$ cat src/rtl/tomasulo_issue_ctrl_if.sv
// Interface bundling the queue, issue, CDB and statistics signals of the Tomasulo issue
// stage. The controller connects through the slave modport; the instruction queue, the
// reservation stations and the CDB together act as the master.
//   Queue   : iq_valid, opcode, rx, ry, rz, immediate (to ctrl), stall (from ctrl)
//   Control : flush (to ctrl)
//   CDB     : cdb_valid, cdb_tag (to ctrl)
//   RS write: issue_valid, issue_tag, issue_op, issue_qj, issue_qk, issue_rj, issue_rk,
//             issue_imm (from ctrl)
//   Status  : illegal_op, stat_issued, stat_stalls (from ctrl)
interface tomasulo_issue_ctrl_if #(
   parameter int unsigned TAG_W = 3
);
   logic             iq_valid;
   logic [2:0]       opcode;
   logic [2:0]       rx;
   logic [2:0]       ry;
   logic [2:0]       rz;
   logic [3:0]       immediate;
   logic             flush;
   logic             cdb_valid;
   logic [TAG_W-1:0] cdb_tag;
   logic             stall;
   logic             issue_valid;
   logic [TAG_W-1:0] issue_tag;
   logic [2:0]       issue_op;
   logic [TAG_W-1:0] issue_qj;
   logic [TAG_W-1:0] issue_qk;
   logic [2:0]       issue_rj;
   logic [2:0]       issue_rk;
   logic [3:0]       issue_imm;
   logic             illegal_op;
   logic [15:0]      stat_issued;
   logic [15:0]      stat_stalls;

   modport master (
      output iq_valid, opcode, rx, ry, rz, immediate, flush, cdb_valid, cdb_tag,
      input  stall, issue_valid, issue_tag, issue_op, issue_qj, issue_qk, issue_rj, issue_rk,
             issue_imm, illegal_op, stat_issued, stat_stalls
   );

   modport slave (
      input  iq_valid, opcode, rx, ry, rz, immediate, flush, cdb_valid, cdb_tag,
      output stall, issue_valid, issue_tag, issue_op, issue_qj, issue_qk, issue_rj, issue_rk,
             issue_imm, illegal_op, stat_issued, stat_stalls
   );
endinterface

$ cat src/rtl/tomasulo_issue_ctrl.sv
// Issue stage of a Tomasulo pipeline, between the instruction queue and the reservation
// stations. Classifies the queued instruction, allocates the lowest free RS entry of its
// class (A-pool tags 1..NUM_ARS for ADD/SUB, L-pool tags NUM_ARS+1.. for LD/SD), renames
// the destination in the register status table (Qi), returns source tags and drives the
// queue stall. CDB broadcasts free entries and clear matching Qi.
// Ports:
//   clock  rising-edge clock
//   reset  asynchronous active-low reset
//   bus    tomasulo_issue_ctrl_if.slave (queue, flush, CDB, RS write, status)
// Optional feature: define TOMASULO_ISSUE_STATS_EN to build the saturating 16-bit
// stat_issued / stat_stalls counters; otherwise both read 0 and no counters exist.
module tomasulo_issue_ctrl #(
   parameter int unsigned NUM_ARS  = 3,
   parameter int unsigned NUM_LRS  = 2,
   parameter int unsigned NUM_REGS = 8,
   parameter int unsigned TAG_W    = 3
) (
   input logic                  clock,
   input logic                  reset,
   tomasulo_issue_ctrl_if.slave bus
);
   localparam logic [2:0] OpLd = 3'b010;
   localparam logic [2:0] OpSd = 3'b011;

   typedef enum logic [1:0] {StRun, StStall, StFlush} state_e;

   state_e             state_q;
   logic               blocked_l_q;
   logic [NUM_ARS-1:0] busy_a_q;
   logic [NUM_LRS-1:0] busy_l_q;
   logic [TAG_W-1:0]   qi_q [NUM_REGS];

   logic               issue_valid_q;
   logic               illegal_q;
   logic [TAG_W-1:0]   issue_tag_q;
   logic [2:0]         issue_op_q;
   logic [TAG_W-1:0]   issue_qj_q;
   logic [TAG_W-1:0]   issue_qk_q;
   logic [2:0]         issue_rj_q;
   logic [2:0]         issue_rk_q;
   logic [3:0]         issue_imm_q;

   logic               legal, use_l, pool_full, stall, fire, drop, blocked_free;
   logic [TAG_W-1:0]   alloc_tag, qj_raw, qk_raw, qj, qk;
   logic [2:0]         rk_src, rk;
   logic [NUM_ARS-1:0] cdb_clr_a, alloc_a;
   logic [NUM_LRS-1:0] cdb_clr_l, alloc_l;

   always_comb begin
      legal     = ~bus.opcode[2];
      use_l     = bus.opcode[1];
      pool_full = use_l ? (&busy_l_q) : (&busy_a_q);
      stall     = (state_q == StFlush) || (state_q == StStall) ||
                  ((state_q == StRun) && bus.iq_valid && legal && pool_full);
      fire      = (state_q == StRun) && bus.iq_valid && legal && !pool_full && !bus.flush;
      drop      = (state_q == StRun) && bus.iq_valid && !legal && !bus.flush;

      // Lowest free entry wins: scan high to low so the last hit is the smallest index.
      alloc_tag = '0;
      for (int i = int'(NUM_ARS) - 1; i >= 0; i--) begin
         if (!use_l && !busy_a_q[i]) alloc_tag = TAG_W'(i + 1);
      end
      for (int i = int'(NUM_LRS) - 1; i >= 0; i--) begin
         if (use_l && !busy_l_q[i]) alloc_tag = TAG_W'(int'(NUM_ARS) + 1 + i);
      end

      for (int i = 0; i < int'(NUM_ARS); i++) begin
         cdb_clr_a[i] = bus.cdb_valid && (bus.cdb_tag == TAG_W'(i + 1));
         alloc_a[i]   = fire && !use_l && (alloc_tag == TAG_W'(i + 1));
      end
      for (int i = 0; i < int'(NUM_LRS); i++) begin
         cdb_clr_l[i] = bus.cdb_valid && (bus.cdb_tag == TAG_W'(int'(NUM_ARS) + 1 + i));
         alloc_l[i]   = fire && use_l && (alloc_tag == TAG_W'(int'(NUM_ARS) + 1 + i));
      end

      // Source lookup bypasses a producer that completes on the CDB this very cycle.
      qj_raw = qi_q[bus.ry];
      qj     = (bus.cdb_valid && (qj_raw == bus.cdb_tag)) ? '0 : qj_raw;
      rk_src = (bus.opcode == OpSd) ? bus.rx : bus.rz;
      qk_raw = qi_q[rk_src];
      qk     = (bus.cdb_valid && (qk_raw == bus.cdb_tag)) ? '0 : qk_raw;
      rk     = rk_src;
      if (bus.opcode == OpLd) begin
         qk = '0;
         rk = '0;
      end

      // Leave STALL once the blocked pool has a free entry; also covers a CDB that freed
      // the entry on the very edge that entered STALL.
      blocked_free = blocked_l_q ? (!(&busy_l_q) || (|cdb_clr_l))
                                 : (!(&busy_a_q) || (|cdb_clr_a));
   end

   always_ff @(posedge clock or negedge reset) begin
      if (!reset) begin
         state_q       <= StRun;
         blocked_l_q   <= 1'b0;
         busy_a_q      <= '0;
         busy_l_q      <= '0;
         for (int r = 0; r < int'(NUM_REGS); r++) qi_q[r] <= '0;
         issue_valid_q <= 1'b0;
         illegal_q     <= 1'b0;
         issue_tag_q   <= '0;
         issue_op_q    <= '0;
         issue_qj_q    <= '0;
         issue_qk_q    <= '0;
         issue_rj_q    <= '0;
         issue_rk_q    <= '0;
         issue_imm_q   <= '0;
      end else begin
         issue_valid_q <= fire;
         illegal_q     <= drop;
         if (fire) begin
            issue_tag_q <= alloc_tag;
            issue_op_q  <= bus.opcode;
            issue_qj_q  <= qj;
            issue_qk_q  <= qk;
            issue_rj_q  <= bus.ry;
            issue_rk_q  <= rk;
            issue_imm_q <= bus.immediate;
         end
         if (bus.flush) begin
            state_q  <= StFlush;
            busy_a_q <= '0;
            busy_l_q <= '0;
            for (int r = 0; r < int'(NUM_REGS); r++) qi_q[r] <= '0;
         end else begin
            busy_a_q <= (busy_a_q & ~cdb_clr_a) | alloc_a;
            busy_l_q <= (busy_l_q & ~cdb_clr_l) | alloc_l;
            for (int r = 0; r < int'(NUM_REGS); r++) begin
               if (bus.cdb_valid && (bus.cdb_tag != '0) && (qi_q[r] == bus.cdb_tag)) begin
                  qi_q[r] <= '0;
               end
            end
            // Placed after the CDB clear so a rename of the same register wins.
            if (fire && (bus.opcode != OpSd)) qi_q[bus.rx] <= alloc_tag;
            unique case (state_q)
               StRun: begin
                  if (bus.iq_valid && legal && pool_full) begin
                     state_q     <= StStall;
                     blocked_l_q <= use_l;
                  end
               end
               StStall: if (blocked_free) state_q <= StRun;
               StFlush: state_q <= StRun;
               default: state_q <= StRun;
            endcase
         end
      end
   end

   assign bus.stall       = stall;
   assign bus.issue_valid = issue_valid_q;
   assign bus.issue_tag   = issue_tag_q;
   assign bus.issue_op    = issue_op_q;
   assign bus.issue_qj    = issue_qj_q;
   assign bus.issue_qk    = issue_qk_q;
   assign bus.issue_rj    = issue_rj_q;
   assign bus.issue_rk    = issue_rk_q;
   assign bus.issue_imm   = issue_imm_q;
   assign bus.illegal_op  = illegal_q;

`ifdef TOMASULO_ISSUE_STATS_EN
   logic [15:0] stat_issued_q, stat_stalls_q;

   always_ff @(posedge clock or negedge reset) begin
      if (!reset) begin
         stat_issued_q <= '0;
         stat_stalls_q <= '0;
      end else begin
         if (fire && (stat_issued_q != 16'hFFFF)) stat_issued_q <= stat_issued_q + 16'd1;
         if (stall && (stat_stalls_q != 16'hFFFF)) stat_stalls_q <= stat_stalls_q + 16'd1;
      end
   end

   assign bus.stat_issued = stat_issued_q;
   assign bus.stat_stalls = stat_stalls_q;
`else
   assign bus.stat_issued = '0;
   assign bus.stat_stalls = '0;
`endif
endmodule
$ cat src/flat_wrapper.sv
// flat-port wrapper written by rule: the top's interface ports become plain ports
module tomasulo_issue_ctrl_flat 
#(
   parameter int unsigned NUM_ARS  = 3,
   parameter int unsigned NUM_LRS  = 2,
   parameter int unsigned NUM_REGS = 8,
   parameter int unsigned TAG_W    = 3
)
  (clock, reset, bus_iq_valid, bus_opcode, bus_rx, bus_ry, bus_rz, bus_immediate, bus_flush, bus_cdb_valid, bus_cdb_tag, bus_stall, bus_issue_valid, bus_issue_tag, bus_issue_op, bus_issue_qj, bus_issue_qk, bus_issue_rj, bus_issue_rk, bus_issue_imm, bus_illegal_op, bus_stat_issued, bus_stat_stalls);
  tomasulo_issue_ctrl_if #(.TAG_W(TAG_W)) bus_i ();
  input logic clock;
  input logic reset;
  input wire logic [$bits(bus_i.iq_valid)-1:0] bus_iq_valid;
  input wire logic [$bits(bus_i.opcode)-1:0] bus_opcode;
  input wire logic [$bits(bus_i.rx)-1:0] bus_rx;
  input wire logic [$bits(bus_i.ry)-1:0] bus_ry;
  input wire logic [$bits(bus_i.rz)-1:0] bus_rz;
  input wire logic [$bits(bus_i.immediate)-1:0] bus_immediate;
  input wire logic [$bits(bus_i.flush)-1:0] bus_flush;
  input wire logic [$bits(bus_i.cdb_valid)-1:0] bus_cdb_valid;
  input wire logic [$bits(bus_i.cdb_tag)-1:0] bus_cdb_tag;
  output wire logic [$bits(bus_i.stall)-1:0] bus_stall;
  output wire logic [$bits(bus_i.issue_valid)-1:0] bus_issue_valid;
  output wire logic [$bits(bus_i.issue_tag)-1:0] bus_issue_tag;
  output wire logic [$bits(bus_i.issue_op)-1:0] bus_issue_op;
  output wire logic [$bits(bus_i.issue_qj)-1:0] bus_issue_qj;
  output wire logic [$bits(bus_i.issue_qk)-1:0] bus_issue_qk;
  output wire logic [$bits(bus_i.issue_rj)-1:0] bus_issue_rj;
  output wire logic [$bits(bus_i.issue_rk)-1:0] bus_issue_rk;
  output wire logic [$bits(bus_i.issue_imm)-1:0] bus_issue_imm;
  output wire logic [$bits(bus_i.illegal_op)-1:0] bus_illegal_op;
  output wire logic [$bits(bus_i.stat_issued)-1:0] bus_stat_issued;
  output wire logic [$bits(bus_i.stat_stalls)-1:0] bus_stat_stalls;
  assign bus_i.iq_valid = bus_iq_valid;
  assign bus_i.opcode = bus_opcode;
  assign bus_i.rx = bus_rx;
  assign bus_i.ry = bus_ry;
  assign bus_i.rz = bus_rz;
  assign bus_i.immediate = bus_immediate;
  assign bus_i.flush = bus_flush;
  assign bus_i.cdb_valid = bus_cdb_valid;
  assign bus_i.cdb_tag = bus_cdb_tag;
  assign bus_stall = bus_i.stall;
  assign bus_issue_valid = bus_i.issue_valid;
  assign bus_issue_tag = bus_i.issue_tag;
  assign bus_issue_op = bus_i.issue_op;
  assign bus_issue_qj = bus_i.issue_qj;
  assign bus_issue_qk = bus_i.issue_qk;
  assign bus_issue_rj = bus_i.issue_rj;
  assign bus_issue_rk = bus_i.issue_rk;
  assign bus_issue_imm = bus_i.issue_imm;
  assign bus_illegal_op = bus_i.illegal_op;
  assign bus_stat_issued = bus_i.stat_issued;
  assign bus_stat_stalls = bus_i.stat_stalls;
  tomasulo_issue_ctrl #(.NUM_ARS(NUM_ARS), .NUM_LRS(NUM_LRS), .NUM_REGS(NUM_REGS), .TAG_W(TAG_W)) u_core (.clock(clock), .reset(reset), .bus(bus_i));
endmodule
$ cat config.mk
export PLATFORM = asap7
export DESIGN_NAME = tomasulo_issue_ctrl_flat
export DESIGN_NICKNAME = d
export VERILOG_FILES = /design/src/rtl/tomasulo_issue_ctrl_if.sv /design/src/rtl/tomasulo_issue_ctrl.sv /design/src/flat_wrapper.sv
export SDC_FILE = /design/constraint.sdc
export NUM_CORES = 1
export LEC_CHECK = 0
export BUFFER_PORTS_ARGS = -buffer_cell BUFx2_ASAP7_75t_R
export CAP_MARGIN = 30
export CORE_MARGIN = 1
export CORE_UTILIZATION = 60
export CORNER = BC
export CTS_BUF_LIST = BUFx4_ASAP7_75t_R BUFx8_ASAP7_75t_R BUFx16f_ASAP7_75t_R
export DETAILED_ROUTE_END_ITERATION = 6
export GPL_TIMING_DRIVEN = 0
export HOLD_SLACK_MARGIN = 8.0
export PLACE_DENSITY = 0.85
export REMOVE_ABC_BUFFERS = 1
export SLEW_MARGIN = 20
export SYNTH_ARGS = -nofsm -noshare
export SYNTH_HDL_FRONTEND = slang
export SYNTH_SLANG_ARGS = --single-unit
$ cat constraint.sdc
# times in ps, capacitances in fF
create_clock -name clock -period 560 [get_ports clock]
set_input_delay 28 -clock clock [delete_from_list [all_inputs] [get_ports clock]]
set_output_delay 28 -clock clock [all_outputs]
set_load 2 [all_outputs]
# Word-level counts from Yosys, hierarchy flattened

Index checks and enable logic that the tools add are counted.

Register bits: 56
Latch bits: 0
Memory bits (writable): 0
Bits in read-only memories: 0
Bits of input ports: 24
Output and inout port bits: 57
Word-level logic and storage cells: 169
Memories kept: 0

Add/sub/neg operators: 0
Multiply operators: 0
Divide/modulo/power cells: 0
Order comparisons: 4
Equal/unequal tests: 27
Shifts and indexed selects: 0
Muxes and demuxes: 45
Bitwise operators: 11
Reduce and logical (&&, ||, !) cells: 61

Operator list:

| cell                                                                         | number |
|---|---|
| 3-bit two-way mux                                                            | 31 |
| 24-bit two-way mux                                                           | 2 |
| 1-bit logical AND                                                            | 39 |
| 3-bit == test                                                                | 10 |
| 24-bit bitwise mux                                                           | 1 |
| 3-bit binary-select mux with 3-bit select                                    | 2 |
| 3-bit by 2-bit == test with 1-bit output, second input constant              | 6 |
| 3-bit == test, second input constant                                         | 4 |
| 4-bit greater-or-equal comparator, second input constant                     | 3 |
| 3-bit NOT with 4-bit output                                                  | 3 |
| 1-bit zero test                                                              | 10 |
| 2-bit two-way mux                                                            | 5 |
| 3-bit demux with 3-bit select                                                | 1 |
| 3-bit by 1-bit == test with 1-bit output, second input constant              | 2 |
| 3-bit by 2-bit != test with 1-bit output, second input constant              | 2 |
| 3-bit AND reduction                                                          | 2 |
| 1-bit logical OR                                                             | 4 |
| 4-bit by 1-bit less-than comparator with 1-bit output, second input constant | 1 |
| 2-bit case mux with 2 select lines                                           | 1 |
| 2-bit AND reduction                                                          | 2 |
| 3-bit bitwise AND                                                            | 1 |
| 3-bit != test, second input constant                                         | 1 |
| 3-bit NOT                                                                    | 1 |
| 3-bit bitwise OR                                                             | 1 |
| 11 further kinds                                                             | 13 |

# Longest topological paths before layout

Gate-level depths: netlist of run 1.

Depth in word-level cells: 11
Mapped depth: 11
Mapped depth without buffers: 9

# Worst setup path after synthesis of run 1

Ideal clock, no wire load.

Path type: input to register
Start: input bus_flush
End: register u_core.issue_qk_q[2] (netlist: u_core.bus.issue_qk[2])
Library setup time: 14.8 ps
Arrival time: 221.0 ps
Data required time: 545.2 ps
Slack: 324.1 ps
Cell stages on the path: 11
Buffers on the path: 2
Cell sequence: BUFx3 > INVx2 > AND3x1 > AND3x1 > NAND2x2 > INVx2 > BUFx3 > OAI21x1 > NOR2x1 > OA21x2 > AO221x2

Word-level cells in the longest chain between the ends: 2

RTL lines:

| what                  | RTL line                   | RTL |
|---|---|---|
| start, declared       | flat_wrapper.sv:19         | `input wire logic [$bits(bus_i.flush)-1:0] bus_flush;` |
| 1-bit zero test       | tomasulo_issue_ctrl.sv:55  | `fire = (state_q == StRun) && bus.iq_valid && legal && !pool_full && !bus.flush;` |
| 1-bit logical AND     | tomasulo_issue_ctrl.sv:55  |  |
| named net u_core.fire | tomasulo_issue_ctrl.sv:43  | `logic legal, use_l, pool_full, stall, fire, drop, blocked_free;` |
| end signal, assigned  | tomasulo_issue_ctrl.sv:117 | `issue_qk_q <= qk;` |
| end, declared         | tomasulo_issue_ctrl.sv:38  | `logic [TAG_W-1:0] issue_qk_q;` |

The timed path passes the listed nets, and every way through them passes these cells.
A chain may end at the register's enable or synchronous reset.

# Worst setup path after layout of run 1

Start: input bus_flush
End: register u_core.qi_q[0] in the netlist's numbering

Word-level cells in the longest chain between the ends: 5

RTL lines:

| what                          | RTL line                   | RTL |
|---|---|---|
| 1-bit zero test               | tomasulo_issue_ctrl.sv:55  |  |
| 1-bit logical AND             | tomasulo_issue_ctrl.sv:55  |  |
| 1-bit logical AND             | tomasulo_issue_ctrl.sv:136 | `if (fire && (bus.opcode != OpSd)) qi_q[bus.rx] <= alloc_tag;` |
| 24-bit two-way mux            | tomasulo_issue_ctrl.sv:136 |  |
| 24-bit two-way mux (*)        | tomasulo_issue_ctrl.sv:122 | `if (bus.flush) begin` |
| end signal, assigned by index | tomasulo_issue_ctrl.sv:136 |  |
| end, declared                 | tomasulo_issue_ctrl.sv:31  | `logic [TAG_W-1:0] qi_q [NUM_REGS];` |

Mark *: on every way between the ends. The rest lies on a longest branch, timed or not.

==> summary.txt, run 1 <==
status: completed
reg2reg start: u_core.state_q[0]
Core Region: 105.8 um^2
Initial Utilization: 60.68%
final wirelength: 1.358 mm
Worst setup EP type: flip-flop
CTS tree: built
Final Net Count: 634
path depth of the worst reg2reg path: 7
HP Class: in2async
DRC: 0
startpoint types: input port
switching power: 0.1194 mW
GRT Total Usage: 10.73%
ratio of cells with drive above 1 in the final layout: 25.86%
post-route insts no fill: 687
cell total after placement: 670
Clock Latency Late Sink: 46 ps
GRT Residual Overflow: 0
drt via density: 7.240
post-route ant nets: 0
Post-Syn Instances: 521
CP max stage delay: 53 ps
CTS Sinks: 56
Worst path depth: 9
CP max FO: 27
pin count of the biggest net entering global routing: 57
Slew Limit Fails: 0
DP Wirelength: 1.017 mm
Critical R2R Capture: u_core.qi_q[0]
Max-slew headroom: 37.77%
critical path endpoint: u_core.qi_q[0]
clk buf depth: 2
number of diodes: 0
routed vias: 4,974
crit path time final: 320.2 ps
power per cell area: 4321 nW/um^2
Die Span Y: 12.34 um
CP startpoint: bus_flush
register area share after synthesis: 33.06%
Post-Syn Area: 64.21 um^2
leakage power: 35.15 nW
WP buf/inv: 3
critical path's slowest cell: BUFx2
delay-heaviest family, CP: simple AND/OR/NAND/NOR gates
highest clock rate: 3.123 GHz
R2R Setup Slk: 250 ps
clock slew at reported path FFs: 24 ps
total setup buffers inserted after CTS: 0
number of global-route vias before repair: 4,346
total CTS buffers: 5
area delta synth->final: 9.628%
Hold Slack: 10.12 ps
peak supply drop: 2.472 mV
Max H-tree Level: 2
Worst-Margin Slew: 199.2 ps
fin area: 70.39 um^2
Final setup viols: 0
first-pass GRT wire length: 2.106 mm
DR WL/cell: 1.977 um
CP required: 590 ps
Iteration-0 DRC Markers: 164
hold_buf cts: 9
Distinct cells, synth: 41
die area: 152.4 um^2
Internal: 0.1847 mW
Setup CP Type: in2reg
Pre-antenna DRT Iters: 4
clock share of power: 25.5%
Arrival @ worst endpoint: 350 ps
Clock Skews: 4.421 ps
Yosys top cell by area: DFFASRHQNx1
DP Area: 68.96 um^2
Net Sw Frac: 39.27%
crit path cell chain: BUFx2, INVx2, AND3x1, AND3x1, NAND2x2, INVx2, AND5x1, OR3x1, AOI21x1
Fin. Hold Viols: 0
Yosys top cell area share: 33.06%
Flop pwr share: 39.5%
syn avg cell area: 0.1232 um^2
RSZ-0062 raised after global routing: no
input/output buffers: 48
setup_tns: 0 ps
row cnt: 38
asr flop ratio synth: 100.0%
maximum capacitance violations: 0
final worst-path cycle share: 57.18%
root buffer cell: BUFx4
Gate power share: 35.1%
Die X: 12.34 um
largest cells by area after synthesis: DFFASRHQNx1 (33%), NAND2x1 (7.6%), BUFx2 (6.1%)
Synth Register Bits: 56
GP Congestion: 0.6126
post-CTS sizing: 0
Synth Flop Type: DFFASRHQNx1
YS warnings: 1
IO Pins: 81
power by group through the flow:
| stage | Combinational, mW | Clock, mW | Sequential (mW) |
|---|---|---|---|
| floorplan | 0.0693 | 0 | 0.123 |
| global placement | 0.104 | 0 | 0.123 |
| detailed placement | 0.105 | 0 | 0.124 |
| CTS | 0.106 | 0.0783 | 0.120 |
| global route | 0.111 | 0.0828 | 0.121 |
| finish | 0.107 | 0.0775 | 0.120 |
routing by layer:
layer	GRT usage, %	wire, um	vias up	share of wire (%)
M3	21.71	678	442	50
M4	2.751	167	73	12
M5	3.612	64	0	4.7
M1	-	-	1840	-
M2	24.48	448	2619	33
M7	0	0	-	0
M6	0	0	0	0
cell type report:
cell class                 count  area (um^2)
multi-input combinational    336        35.20
timing repair buffer          57        4.155
clock buffer                   5       0.5103
fill                         581        35.43
inverter                      66        2.974
clock inverter                 3       0.2624
tap                           76        2.216
sequential                    56        21.23
tie                           88        3.849
Yosys cell counts (2+ instances only):
library cell / number
OAI21x1: 7
AO21x1: 29
XNOR2x2: 4
OR3x1: 33
AOI21x1: 19
OA21x2: 25
NOR2x1: 21
AO31x2: 2
OAI22x1: 6
OR5x1: 4
INVx1: 63
INVx2: 2
AO221x1: 7
AND3x1: 25
BUFx6f: 3
OA22x2: 2
BUFx2: 54
AND2x2: 16
XOR2x2: 12
OR4x1: 7
AOI211x1: 4
AND4x1: 11
OR2x2: 7
DFFASRHQNx1: 56
NAND2x1: 56
OA211x2: 15
AND5x1: 7
AO22x1: 8
BUFx3: 4
registers in the layout, indices dropped and copies added, names as in the netlist:
| name | count |
|---|---|
| u_core.bus.issue_tag | 3 |
| u_core.blocked_l_q | 1 |
| u_core.busy_l_q | 2 |
| u_core.bus.issue_valid | 1 |
| u_core.bus.issue_rj | 3 |
| u_core.qi_q | 24 |
| u_core.state_q | 2 |
| u_core.bus.issue_rk | 3 |
| u_core.bus.issue_qj | 3 |
| u_core.bus.issue_qk | 3 |
| u_core.busy_a_q | 3 |
| u_core.bus.issue_imm | 4 |
| u_core.bus.issue_op | 3 |
| u_core.bus.illegal_op | 1 |
cell families (layout without fill, tap and decap cells):
| kind of cell | count (synthesis) | after routing | synth area share [%] |
|---|---|---|---|
| AOI/OAI and AO/OA | 129 | 129 | 23.61 |
| xor gates and xnor gates | 17 | 17 | 4.269 |
| buffers and inverters | 127 | 131 | 11.99 |
| DFF | 56 | 56 | 33.06 |
| other | 2 | 88 | 0.1362 |
| and+or+nand+nor | 190 | 190 | 26.93 |
through the flow:
stage	utilization, %	worst slack [ps]	total power, mW
floorplan	-	294.4	0.1920
global route	66.52	227.9	0.3149
detailed placement	65.17	198.1	0.2283
global placement	65.17	199.7	0.2270
finish	66.52	239.8	0.3042
CTS	66.52	245.8	0.3048
cell usage in the layout, fill, tap and decap left out, types with 4 or more instances in the layout:
cell type | synthesis | final
NOR2x1 | 21 | 21
BUFx2 | 54 | 57
AOI21x1 | 19 | 19
AND4x1 | 11 | 11
OAI22x1 | 6 | 6
OR4x1 | 7 | 7
XNOR2x2 | 4 | 4
TIEHIx1 | 1 | 56
OA211x2 | 15 | 15
NAND2x1 | 56 | 56
XOR2x2 | 12 | 12
AO22x1 | 8 | 8
INVx1 | 63 | 63
OA21x2 | 25 | 25
AND5x1 | 7 | 7
BUFx4 | 0 | 5
AOI211x1 | 4 | 4
AO221x1 | 7 | 7
DFFASRHQNx1 | 56 | 56
OR2x2 | 7 | 7
AND3x1 | 25 | 25
AO21x1 | 29 | 29
OR5x1 | 4 | 4
TIELOx1 | 1 | 32
AND2x2 | 16 | 16
OR3x1 | 33 | 33
OAI21x1 | 7 | 7
how the worst min path moves through the flow:
stage | start | end | slack [ps] | cells past startpoint
3_3_place_gp | u_core.bus.issue_tag[1] | u_core.bus.issue_tag[1] | 38 | 1
5_1_grt | bus_ry[0] | u_core.bus.issue_rj[0] | 10 | 3
6_report | reset | u_core.bus.issue_imm[1] | 10 | 1
3_5_place_dp | u_core.bus.issue_op[1] | u_core.bus.issue_op[1] | 39 | 1
2_1_floorplan | reset | u_core.blocked_l_q | 11 | 0
4_1_cts | bus_ry[0] | u_core.bus.issue_rj[0] | 11 | 3
(Power assumes the default switching activity.)
==> run 2, diff against run 1 <==
--- a/config.mk
+++ b/config.mk
@@ -5,16 +5,17 @@
 export SDC_FILE = /design/constraint.sdc
 export NUM_CORES = 1
 export LEC_CHECK = 0
+export ABC_AREA = 1
 export BUFFER_PORTS_ARGS = -buffer_cell BUFx2_ASAP7_75t_R
 export CAP_MARGIN = 30
 export CORE_MARGIN = 1
-export CORE_UTILIZATION = 60
+export CORE_UTILIZATION = 52
 export CORNER = BC
 export CTS_BUF_LIST = BUFx4_ASAP7_75t_R BUFx8_ASAP7_75t_R BUFx16f_ASAP7_75t_R
 export DETAILED_ROUTE_END_ITERATION = 6
 export GPL_TIMING_DRIVEN = 0
 export HOLD_SLACK_MARGIN = 8.0
-export PLACE_DENSITY = 0.85
+export PLACE_DENSITY = 0.79
 export REMOVE_ABC_BUFFERS = 1
 export SLEW_MARGIN = 20
 export SYNTH_ARGS = -nofsm -noshare
==> constraint.sdc (replaced) <==
# times in ps, capacitances in fF
create_clock -name clock -period 285 [get_ports clock]
set_input_delay 14.25 -clock clock [delete_from_list [all_inputs] [get_ports clock]]
set_output_delay 14.25 -clock clock [all_outputs]
set_load 2 [all_outputs]
==> run 2 against run 1 <==
  * Critical path depth decreased by 1
  * Register-to-register slack got worse by 240 ps
  * Highest routed layer unchanged
  * Global-route usage decreased by 0.65 points
  * Sequential cell count unchanged
  * Total power increased by 110%
  * Synthesized cell count decreased by 1.9%
  * Combinational power increased by 110%
  * Setup slack got worse by 230 ps
  * Worst hold slack got worse by 2.8 ps
  * Area after synthesis decreased by 0.50%
  * Sequential share of layout area decreased by 1.1 points
  * First-iteration DRC count decreased by 54%
  * Critical path type is now reg2reg
==> summary.txt, run 2 <==
hold path start: bus_rx[1]
WP buf/inv: 1 (was 3)
post-synthesis simple-gate area fraction: 18.10% (was 26.93%)
fin area: 73.02 um^2 (was 70.39 um^2)
leakage power: 34.73 nW (was 35.15 nW)
IO Pins: 81 (unchanged)
Synth Flop Type: DFFASRHQNx1 (unchanged)
Overall Power: 0.6331 mW (was 0.3042 mW)
Distinct cells, synth: 34 (was 41)
Slew Limit Fails: 0 (unchanged)
setup_tns: 0 ps (unchanged)
clock slew at reported path FFs: 27 ps (was 24 ps)
Worst-Margin Slew: 187.3 ps (was 199.2 ps)
adder-cell share of the synthesized area: 0% (unchanged)
pin count of the biggest net entering global routing: 57 (unchanged)
Yosys top cell by area: DFFASRHQNx1 (unchanged)
startpoint types: flip-flop (was input port)
GRT Total Usage: 10.08% (was 10.73%)
top post-synthesis cells by count: INVx1 (59), DFFASRHQNx1 (56), AO21x1 (52) (was INVx1 (63), DFFASRHQNx1 (56), NAND2x1 (56))
xor/xnor share of the synthesized area: 3.765% (was 4.269%)
die area: 171.2 um^2 (was 152.4 um^2)
Layout Utilization: 61.37% (was 66.52%)
Die X: 13.08 um (was 12.34 um)
RSZ-0062 raised after global routing: no (unchanged)
Die Span Y: 13.08 um (was 12.34 um)
maximum capacitance violations: 0 (unchanged)
Largest Register: u_core.qi_q (unchanged)
power per cell area: 8671 nW/um^2 (was 4321 nW/um^2)
asr flop ratio synth: 100.0% (unchanged)
area delta synth->final: 14.28% (was 9.628%)
final wirelength: 1.387 mm (was 1.358 mm)
register area share after synthesis: 33.23% (was 33.06%)
Yosys top cell area share: 33.23% (was 33.06%)
DP Area: 69.44 um^2 (was 68.96 um^2)
Pre-antenna DRT Iters: 4 (unchanged)
Worst setup EP type: flip-flop (unchanged)
most common cell after layout, fill and taps aside: BUFx2 (was INVx1)
YS warnings: 1 (unchanged)
WL M3: 713 um (was 678 um)
row cnt: 40 (was 38)
most frequent cells in the layout: BUFx2 (81), INVx1 (57), DFFASRHQNx1 (56), TIEHIx1 (56), AO21x1 (52) (was INVx1 (63), BUFx2 (57), NAND2x1 (56), DFFASRHQNx1 (56), TIEHIx1 (56))
CP startpoint: u_core.busy_l_q[0] (was bus_flush)
highest clock rate: 3.648 GHz
first-pass GRT wire length: 2.185 mm (was 2.106 mm)
CTS Sinks: 56 (unchanged)
drt via density: 6.930 (was 7.240)
Max-slew headroom: 41.46% (was 37.77%)
root buffer cell: BUFx4 (unchanged)
DR WL/cell: 1.945 um (was 1.977 um)
Fin. Hold Viols: 0 (unchanged)
Initial Utilization: 53.70% (was 60.68%)
peak supply drop: 7.101 mV (was 2.472 mV)
Compound-Gate Fraction of Synth Area: 33.59% (was 23.61%)
number of diodes: 0 (unchanged)
GRT Residual Overflow: 0 (unchanged)
CP max stage delay: 47 ps (was 53 ps)
total CTS buffers: 5 (unchanged)
cell with the most instances after synthesis: INVx1 (unchanged)
ratio of cells with drive above 1 in the final layout: 26.86% (was 25.86%)
cell total after placement: 671 (was 670)
number of global-route vias before repair: 4,474 (was 4,346)
CP required: 318 ps (was 590 ps)
Core Region: 119.0 um^2 (was 105.8 um^2)
final worst-path cycle share: 96.19%
M2 Wirelength: 453 um (was 448 um)
largest cells by area after synthesis: DFFASRHQNx1 (33%), OAI21x1 (9.3%), AO21x1 (7.1%) (was DFFASRHQNx1 (33%), NAND2x1 (7.6%), BUFx2 (6.1%))
DRC: 0 (unchanged)
critical path's slowest cell: DFFASRHQNx1 (was BUFx2)
Max H-tree Level: 2 (unchanged)
post-route ant nets: 0 (unchanged)
Post-Syn Area: 63.89 um^2 (was 64.21 um^2)
syn avg cell area: 0.1250 um^2 (was 0.1232 um^2)
delay-heaviest family, CP: simple AND/OR/NAND/NOR gates (unchanged)
Clock Skews: 4.428 ps (was 4.421 ps)
max reg flops: 24 (unchanged)
main combinational cell family by area after synthesis: compound AO/OA/AOI/OAI gates (was simple AND/OR/NAND/NOR gates)
Routed M4 length: 186 um (was 167 um)
clk buf depth: 2 (unchanged)
input/output buffers: 48 (unchanged)
CP most frequent cell: OA21x2
Post-Syn Instances: 511 (was 521)
CTS tree: built (unchanged)
reg2reg start: u_core.busy_l_q[0] (was u_core.state_q[0])
HP Class: in2reg (was in2async)
crit path cell chain: INVx1, AO21x1, OA21x2, NOR2x2, NAND2x2, OR4x1, OA21x2, NOR2x1 (was BUFx2, INVx2, AND3x1, AND3x1, NAND2x2, INVx2, AND5x1, OR3x1, AOI21x1)
status: completed (unchanged)
Synth Register Bits: 56 (unchanged)
routed vias: 4,941 (was 4,974)
Final setup viols: 0 (unchanged)
DP Wirelength: 1.012 mm (was 1.017 mm)
Arrival @ worst endpoint: 307 ps (was 350 ps)
post-route insts no fill: 713 (was 687)
CP max FO: 14 (was 27)
Clock Latency Late Sink: 48 ps (was 46 ps)
GP Congestion: 0.5767 (was 0.6126)
Iteration-0 DRC Markers: 76 (was 164)
crit path time final: 274.1 ps
Final Net Count: 656 (was 634)
Setup CP Type: reg2reg (was in2reg)
==> run 2: cell types whose count changed in the layout (fill, tap and decap cells not counted), sizes merged, moves of 8 or more <==
| cell | before | now |
|---|---|---|
| OA211 | 15 | 2 |
| OA21 | 25 | 39 |
| AO21 | 29 | 52 |
| OAI21 | 7 | 51 |
| OR3 | 34 | 0 |
| AOI21 | 19 | 29 |
| NAND2 | 57 | 32 |
| NOR2 | 21 | 48 |
| BUF | 62 | 86 |
| AND2 | 16 | 8 |
| AND3 | 26 | 14 |
==> run 2: tightest hold or removal path, cell delays in order <==
cell      delay (ps)
BUFx2             15
AND3x1            24
AOI211x1          15
==> run 2: per-stage QoR <==
step / hold WS, ps / setup slack (ps)
4_1_cts: 8.392 / 13.18
2_1_floorplan: -2.654 / -12.42
5_1_grt: 8.891 / 1.756
3_3_place_gp: 27.48 / -97.42
6_report: 7.363 / 10.85
3_5_place_dp: 27.45 / -102.4
==> run 2: power breakdown <==
| part | total (mW) | switching [mW] | leakage, nW | internal (mW) |
|---|---|---|---|---|
| registers | 0.242 | 0.0167 | 5.87 | 0.225 |
| logic | 0.229 | 0.135 | 28.2 | 0.0939 |
| clock network | 0.162 | 0.110 | 0.643 | 0.0527 |
==> run 2: path summary, 6_finish.rpt <==
kind	end	cells after the start	slack (ps)
max in group asynchronous	u_core.qi_q[9]	2	235
hold reg to reg	u_core.bus.issue_qj[1]	1	39
hold / removal	u_core.qi_q[13]	3	7
setup / recovery	u_core.qi_q[9]	8	11
setup reg to reg	u_core.qi_q[9]	8	11
min in group asynchronous	u_core.bus.issue_qk[2]	2	13
==> run 2: cell type report <==
cell class / instances / area, um^2
Clock buffer: 5 / 0.5103
Clock inverter: 3 / 0.5395
Fill cell: 642 / 45.96
Inverter: 67 / 3.135
Multi-Input combinational cell: 333 / 35.52
Sequential cell: 56 / 21.23
Tap cell: 80 / 2.333
Tie cell: 88 / 3.849
Timing Repair Buffer: 81 / 5.905
==> run 2: repair_timing <==
item,4_1_cts,5_1_grt
hold endpoints to repair,40,0
gates resized for setup,2,0
setup buffers,0,0
setup endpoints to repair,32,0
hold buffers,33,0
==> run 2: cells by family (layout without fill, tap and decap cells) <==
logic type             count (synthesis)  in the layout
AO/OA/AOI/OAI                        195            195
XOR/XNOR                              15             15
buffers and inverters                121            156
flip-flops                            56             56
other                                  2             88
AND/OR/NAND/NOR                      122            123
==> run 2: layer usage <==
layer	global-route usage (%)	share of wire [%]
M7	0	0
M6	0	0
M5	1.932	2.4
M4	2.843	13
M3	21.38	51
M2	22.88	33
==> run 3, diff against run 2 <==
--- a/config.mk
+++ b/config.mk
@@ -9,13 +9,12 @@
 export BUFFER_PORTS_ARGS = -buffer_cell BUFx2_ASAP7_75t_R
 export CAP_MARGIN = 30
 export CORE_MARGIN = 1
-export CORE_UTILIZATION = 52
+export CORE_UTILIZATION = 30
 export CORNER = BC
 export CTS_BUF_LIST = BUFx4_ASAP7_75t_R BUFx8_ASAP7_75t_R BUFx16f_ASAP7_75t_R
 export DETAILED_ROUTE_END_ITERATION = 6
 export GPL_TIMING_DRIVEN = 0
-export HOLD_SLACK_MARGIN = 8.0
-export PLACE_DENSITY = 0.79
+export HOLD_SLACK_MARGIN = 15.0
 export REMOVE_ABC_BUFFERS = 1
 export SLEW_MARGIN = 20
 export SYNTH_ARGS = -nofsm -noshare
==> run 3 against run 2 <==
  * Sequential share of layout area decreased by 0.61 points
  * Worst hold slack better by 4.9 ps
  * Die area up 61%
  * Core utilization shrank 25 points
  * Count of clock-buffer cells in the layout grew 1
  * Non-clock buffer count is 14 higher
  * Combinational power increased by 3%
  * Sequential power about the same
  * Setup slack improved by 12 ps
  * Global-route usage shrank 3.1 points
  * Clock power is essentially flat
  * Highest routed layer unchanged
==> summary.txt, run 3 (same netlist as run 2, synthesis figures left out) <==
Worst-Margin Slew: 198.8 ps (was 187.3 ps)
status: completed (unchanged)
routed vias: 4,960 (was 4,941)
Layout Utilization: 35.88% (was 61.37%)
Die X: 16.59 um (was 13.08 um)
power per cell area: 8526 nW/um^2 (was 8671 nW/um^2)
GRT Total Usage: 6.963% (was 10.08%)
final wirelength: 1.569 mm (was 1.387 mm)
Arrival @ worst endpoint: 296 ps (was 307 ps)
number of global-route vias before repair: 4,792 (was 4,474)
Worst setup EP type: flip-flop (unchanged)
total CTS buffers: 5 (unchanged)
RSZ-0062 raised after global routing: no (unchanged)
setup_tns: 0 ps (unchanged)
WP buf/inv: 1 (unchanged)
Pre-antenna DRT Iters: 3 (was 4)
crit path cell chain: INVx1, AO21x1, OA21x2, NOR2x2, NAND2x2, OR4x1, OA21x2, NOR2x1 (unchanged)
HP Class: in2async (was in2reg)
Slew Limit Fails: 0 (unchanged)
R2R Setup Slk: 23 ps (was 11 ps)
die area: 275.3 um^2 (was 171.2 um^2)
Clock Latency Late Sink: 47 ps (was 48 ps)
DRC: 0 (unchanged)
delay-heaviest family, CP: compound AO/OA/AOI/OAI gates (was simple AND/OR/NAND/NOR gates)
number of diodes: 0 (unchanged)
DR WL/cell: 2.084 um (was 1.945 um)
critical path's slowest cell: DFFASRHQNx1 (unchanged)
peak supply drop: 2.215 mV (was 7.101 mV)
post-route ant nets: 0 (unchanged)
Final Net Count: 670 (was 656)
path depth of the worst reg2reg path: 8 (unchanged)
input/output buffers: 48 (unchanged)
most frequent cells in the layout: BUFx2 (93), INVx1 (57), DFFASRHQNx1 (56), TIEHIx1 (56), AO21x1 (52) (was BUFx2 (81), INVx1 (57), DFFASRHQNx1 (56), TIEHIx1 (56), AO21x1 (52))
CP max stage delay: 47 ps (about the same)
CP required: 319 ps (was 318 ps)
area delta synth->final: 16.73% (was 14.28%)
first-pass GRT wire length: 2.466 mm (was 2.185 mm)
crit path time final: 262.0 ps (was 274.1 ps)
max reg flops: 24 (unchanged)
PnR worst setup slack: 23.05 ps (was 10.85 ps)
final worst-path cycle share: 91.91% (was 96.19%)
leakage power: 35.49 nW (was 34.73 nW)
row cnt: 53 (was 40)
Initial Utilization: 30.74% (was 53.70%)
Worst path depth: 8 (unchanged)
maximum capacitance violations: 0 (unchanged)
Die Span Y: 16.59 um (was 13.08 um)
Max-slew headroom: 37.89% (was 41.46%)
DP Wirelength: 1.145 mm (was 1.012 mm)
IO Pins: 81 (unchanged)
most common cell after layout, fill and taps aside: BUFx2 (unchanged)
Iteration-0 DRC Markers: 89 (was 76)
ratio of cells with drive above 1 in the final layout: 28.44% (was 26.86%)
Largest Register: u_core.qi_q (unchanged)
drt via density: 6.587 (was 6.930)
CTS Sinks: 56 (unchanged)
Fin. Hold Viols: 0 (unchanged)
Final setup viols: 0 (unchanged)
Critical R2R Capture: u_core.qi_q[4] (was u_core.qi_q[9])
root buffer cell: BUFx4 (unchanged)
Setup CP Type: reg2reg (unchanged)
GP Congestion: 0.5685 (was 0.5767)
Core Region: 207.9 um^2 (was 119.0 um^2)
CP most frequent cell: OA21x2 (unchanged)
clk buf depth: 2 (unchanged)
GRT Residual Overflow: 0 (unchanged)
CTS tree: built (unchanged)
startpoint types: flip-flop (unchanged)
clock slew at reported path FFs: 24 ps (was 27 ps)
Clock Skews: 3.472 ps (was 4.428 ps)
reg2reg start: u_core.busy_l_q[0] (unchanged)
DP Worst Slack: -106.6 ps (was -102.4 ps)
pin count of the biggest net entering global routing: 57 (unchanged)
highest clock rate: 3.817 GHz (was 3.648 GHz)
Max H-tree Level: 2 (unchanged)
CP max FO: 9 (was 14)
## run 3: cell count changes in the layout (fill, tap and decap cells not counted)
cell	delta
INVx4	-1
CKINVDCx6p67	-1
INVx2	-1
INVx3	+2
BUFx3	+2
BUFx2	+12
BUFx4	+1
## run 3: area by class of cell
cell class	instances	area [um^2]
tie	88	3.849
clock buffer	6	0.6124
clock inverter	2	0.1750
tap	106	3.091
sequential	56	21.23
timing repair buffer	95	6.955
fill	1035	133.3
multi-input combinational	333	35.52
inverter	67	3.149
## run 3: timing repair
item	in CTS	in global routing
setup buffers	0	2
gates cloned	1	0
endpoints found under the setup margin	32	8
gates resized for setup	2	1
hold buffers	44	1
hold endpoints to repair	88	1
## run 3: through the flow
stage	power, mW	std cells	instance area [um^2]	hold WS [ps]
2_1_floorplan	0.3954	543	63.61	-2.654
4_1_cts	0.6387	750	74.31	15.39
5_1_grt	0.6611	753	74.58	16.46
3_3_place_gp	0.4615	697	70.20	27.31
3_5_place_dp	0.4639	697	70.20	27.49
6_report	0.6358	753	74.58	12.29
## run 3: metal layers
| metal | vias to the layer above | GRT usage, % | wire length [um] |
|---|---|---|---|
| M1 | 1862 | - | - |
| M2 | 2737 | 15.84 | 609 |
| M3 | 301 | 14.05 | 763 |
| M4 | 60 | 1.998 | 135 |
| M5 | 0 | 1.952 | 61 |
| M6 | 0 | 0 | 0 |
| M7 | - | 0 | 0 |
## run 3: where the power goes
| part | internal (mW) | total [mW] | leakage [nW] | switching, mW |
|---|---|---|---|---|
| Clock | 0.0559 | 0.159 | 0.587 | 0.103 |
| Sequential | 0.225 | 0.242 | 5.87 | 0.0166 |
| Combinational | 0.0977 | 0.235 | 29.0 | 0.137 |
| Total | 0.379 | 0.636 | 35.5 | 0.257 |
## run 3: worst max-delay path by stage
stage / endpoint / slack (ps) / from
2_1_floorplan: u_core.bus.issue_qk[0] / -12 / bus_flush
3_3_place_gp: u_core.bus.issue_qk[0] / -101 / bus_flush
3_5_place_dp: u_core.bus.issue_qk[0] / -107 / bus_flush
4_1_cts: u_core.bus.issue_qk[0] / 8 / u_core.busy_l_q[0]
5_1_grt: u_core.qi_q[19] / 18 / u_core.busy_l_q[0]
6_report: u_core.qi_q[4] / 23 / u_core.busy_l_q[0]
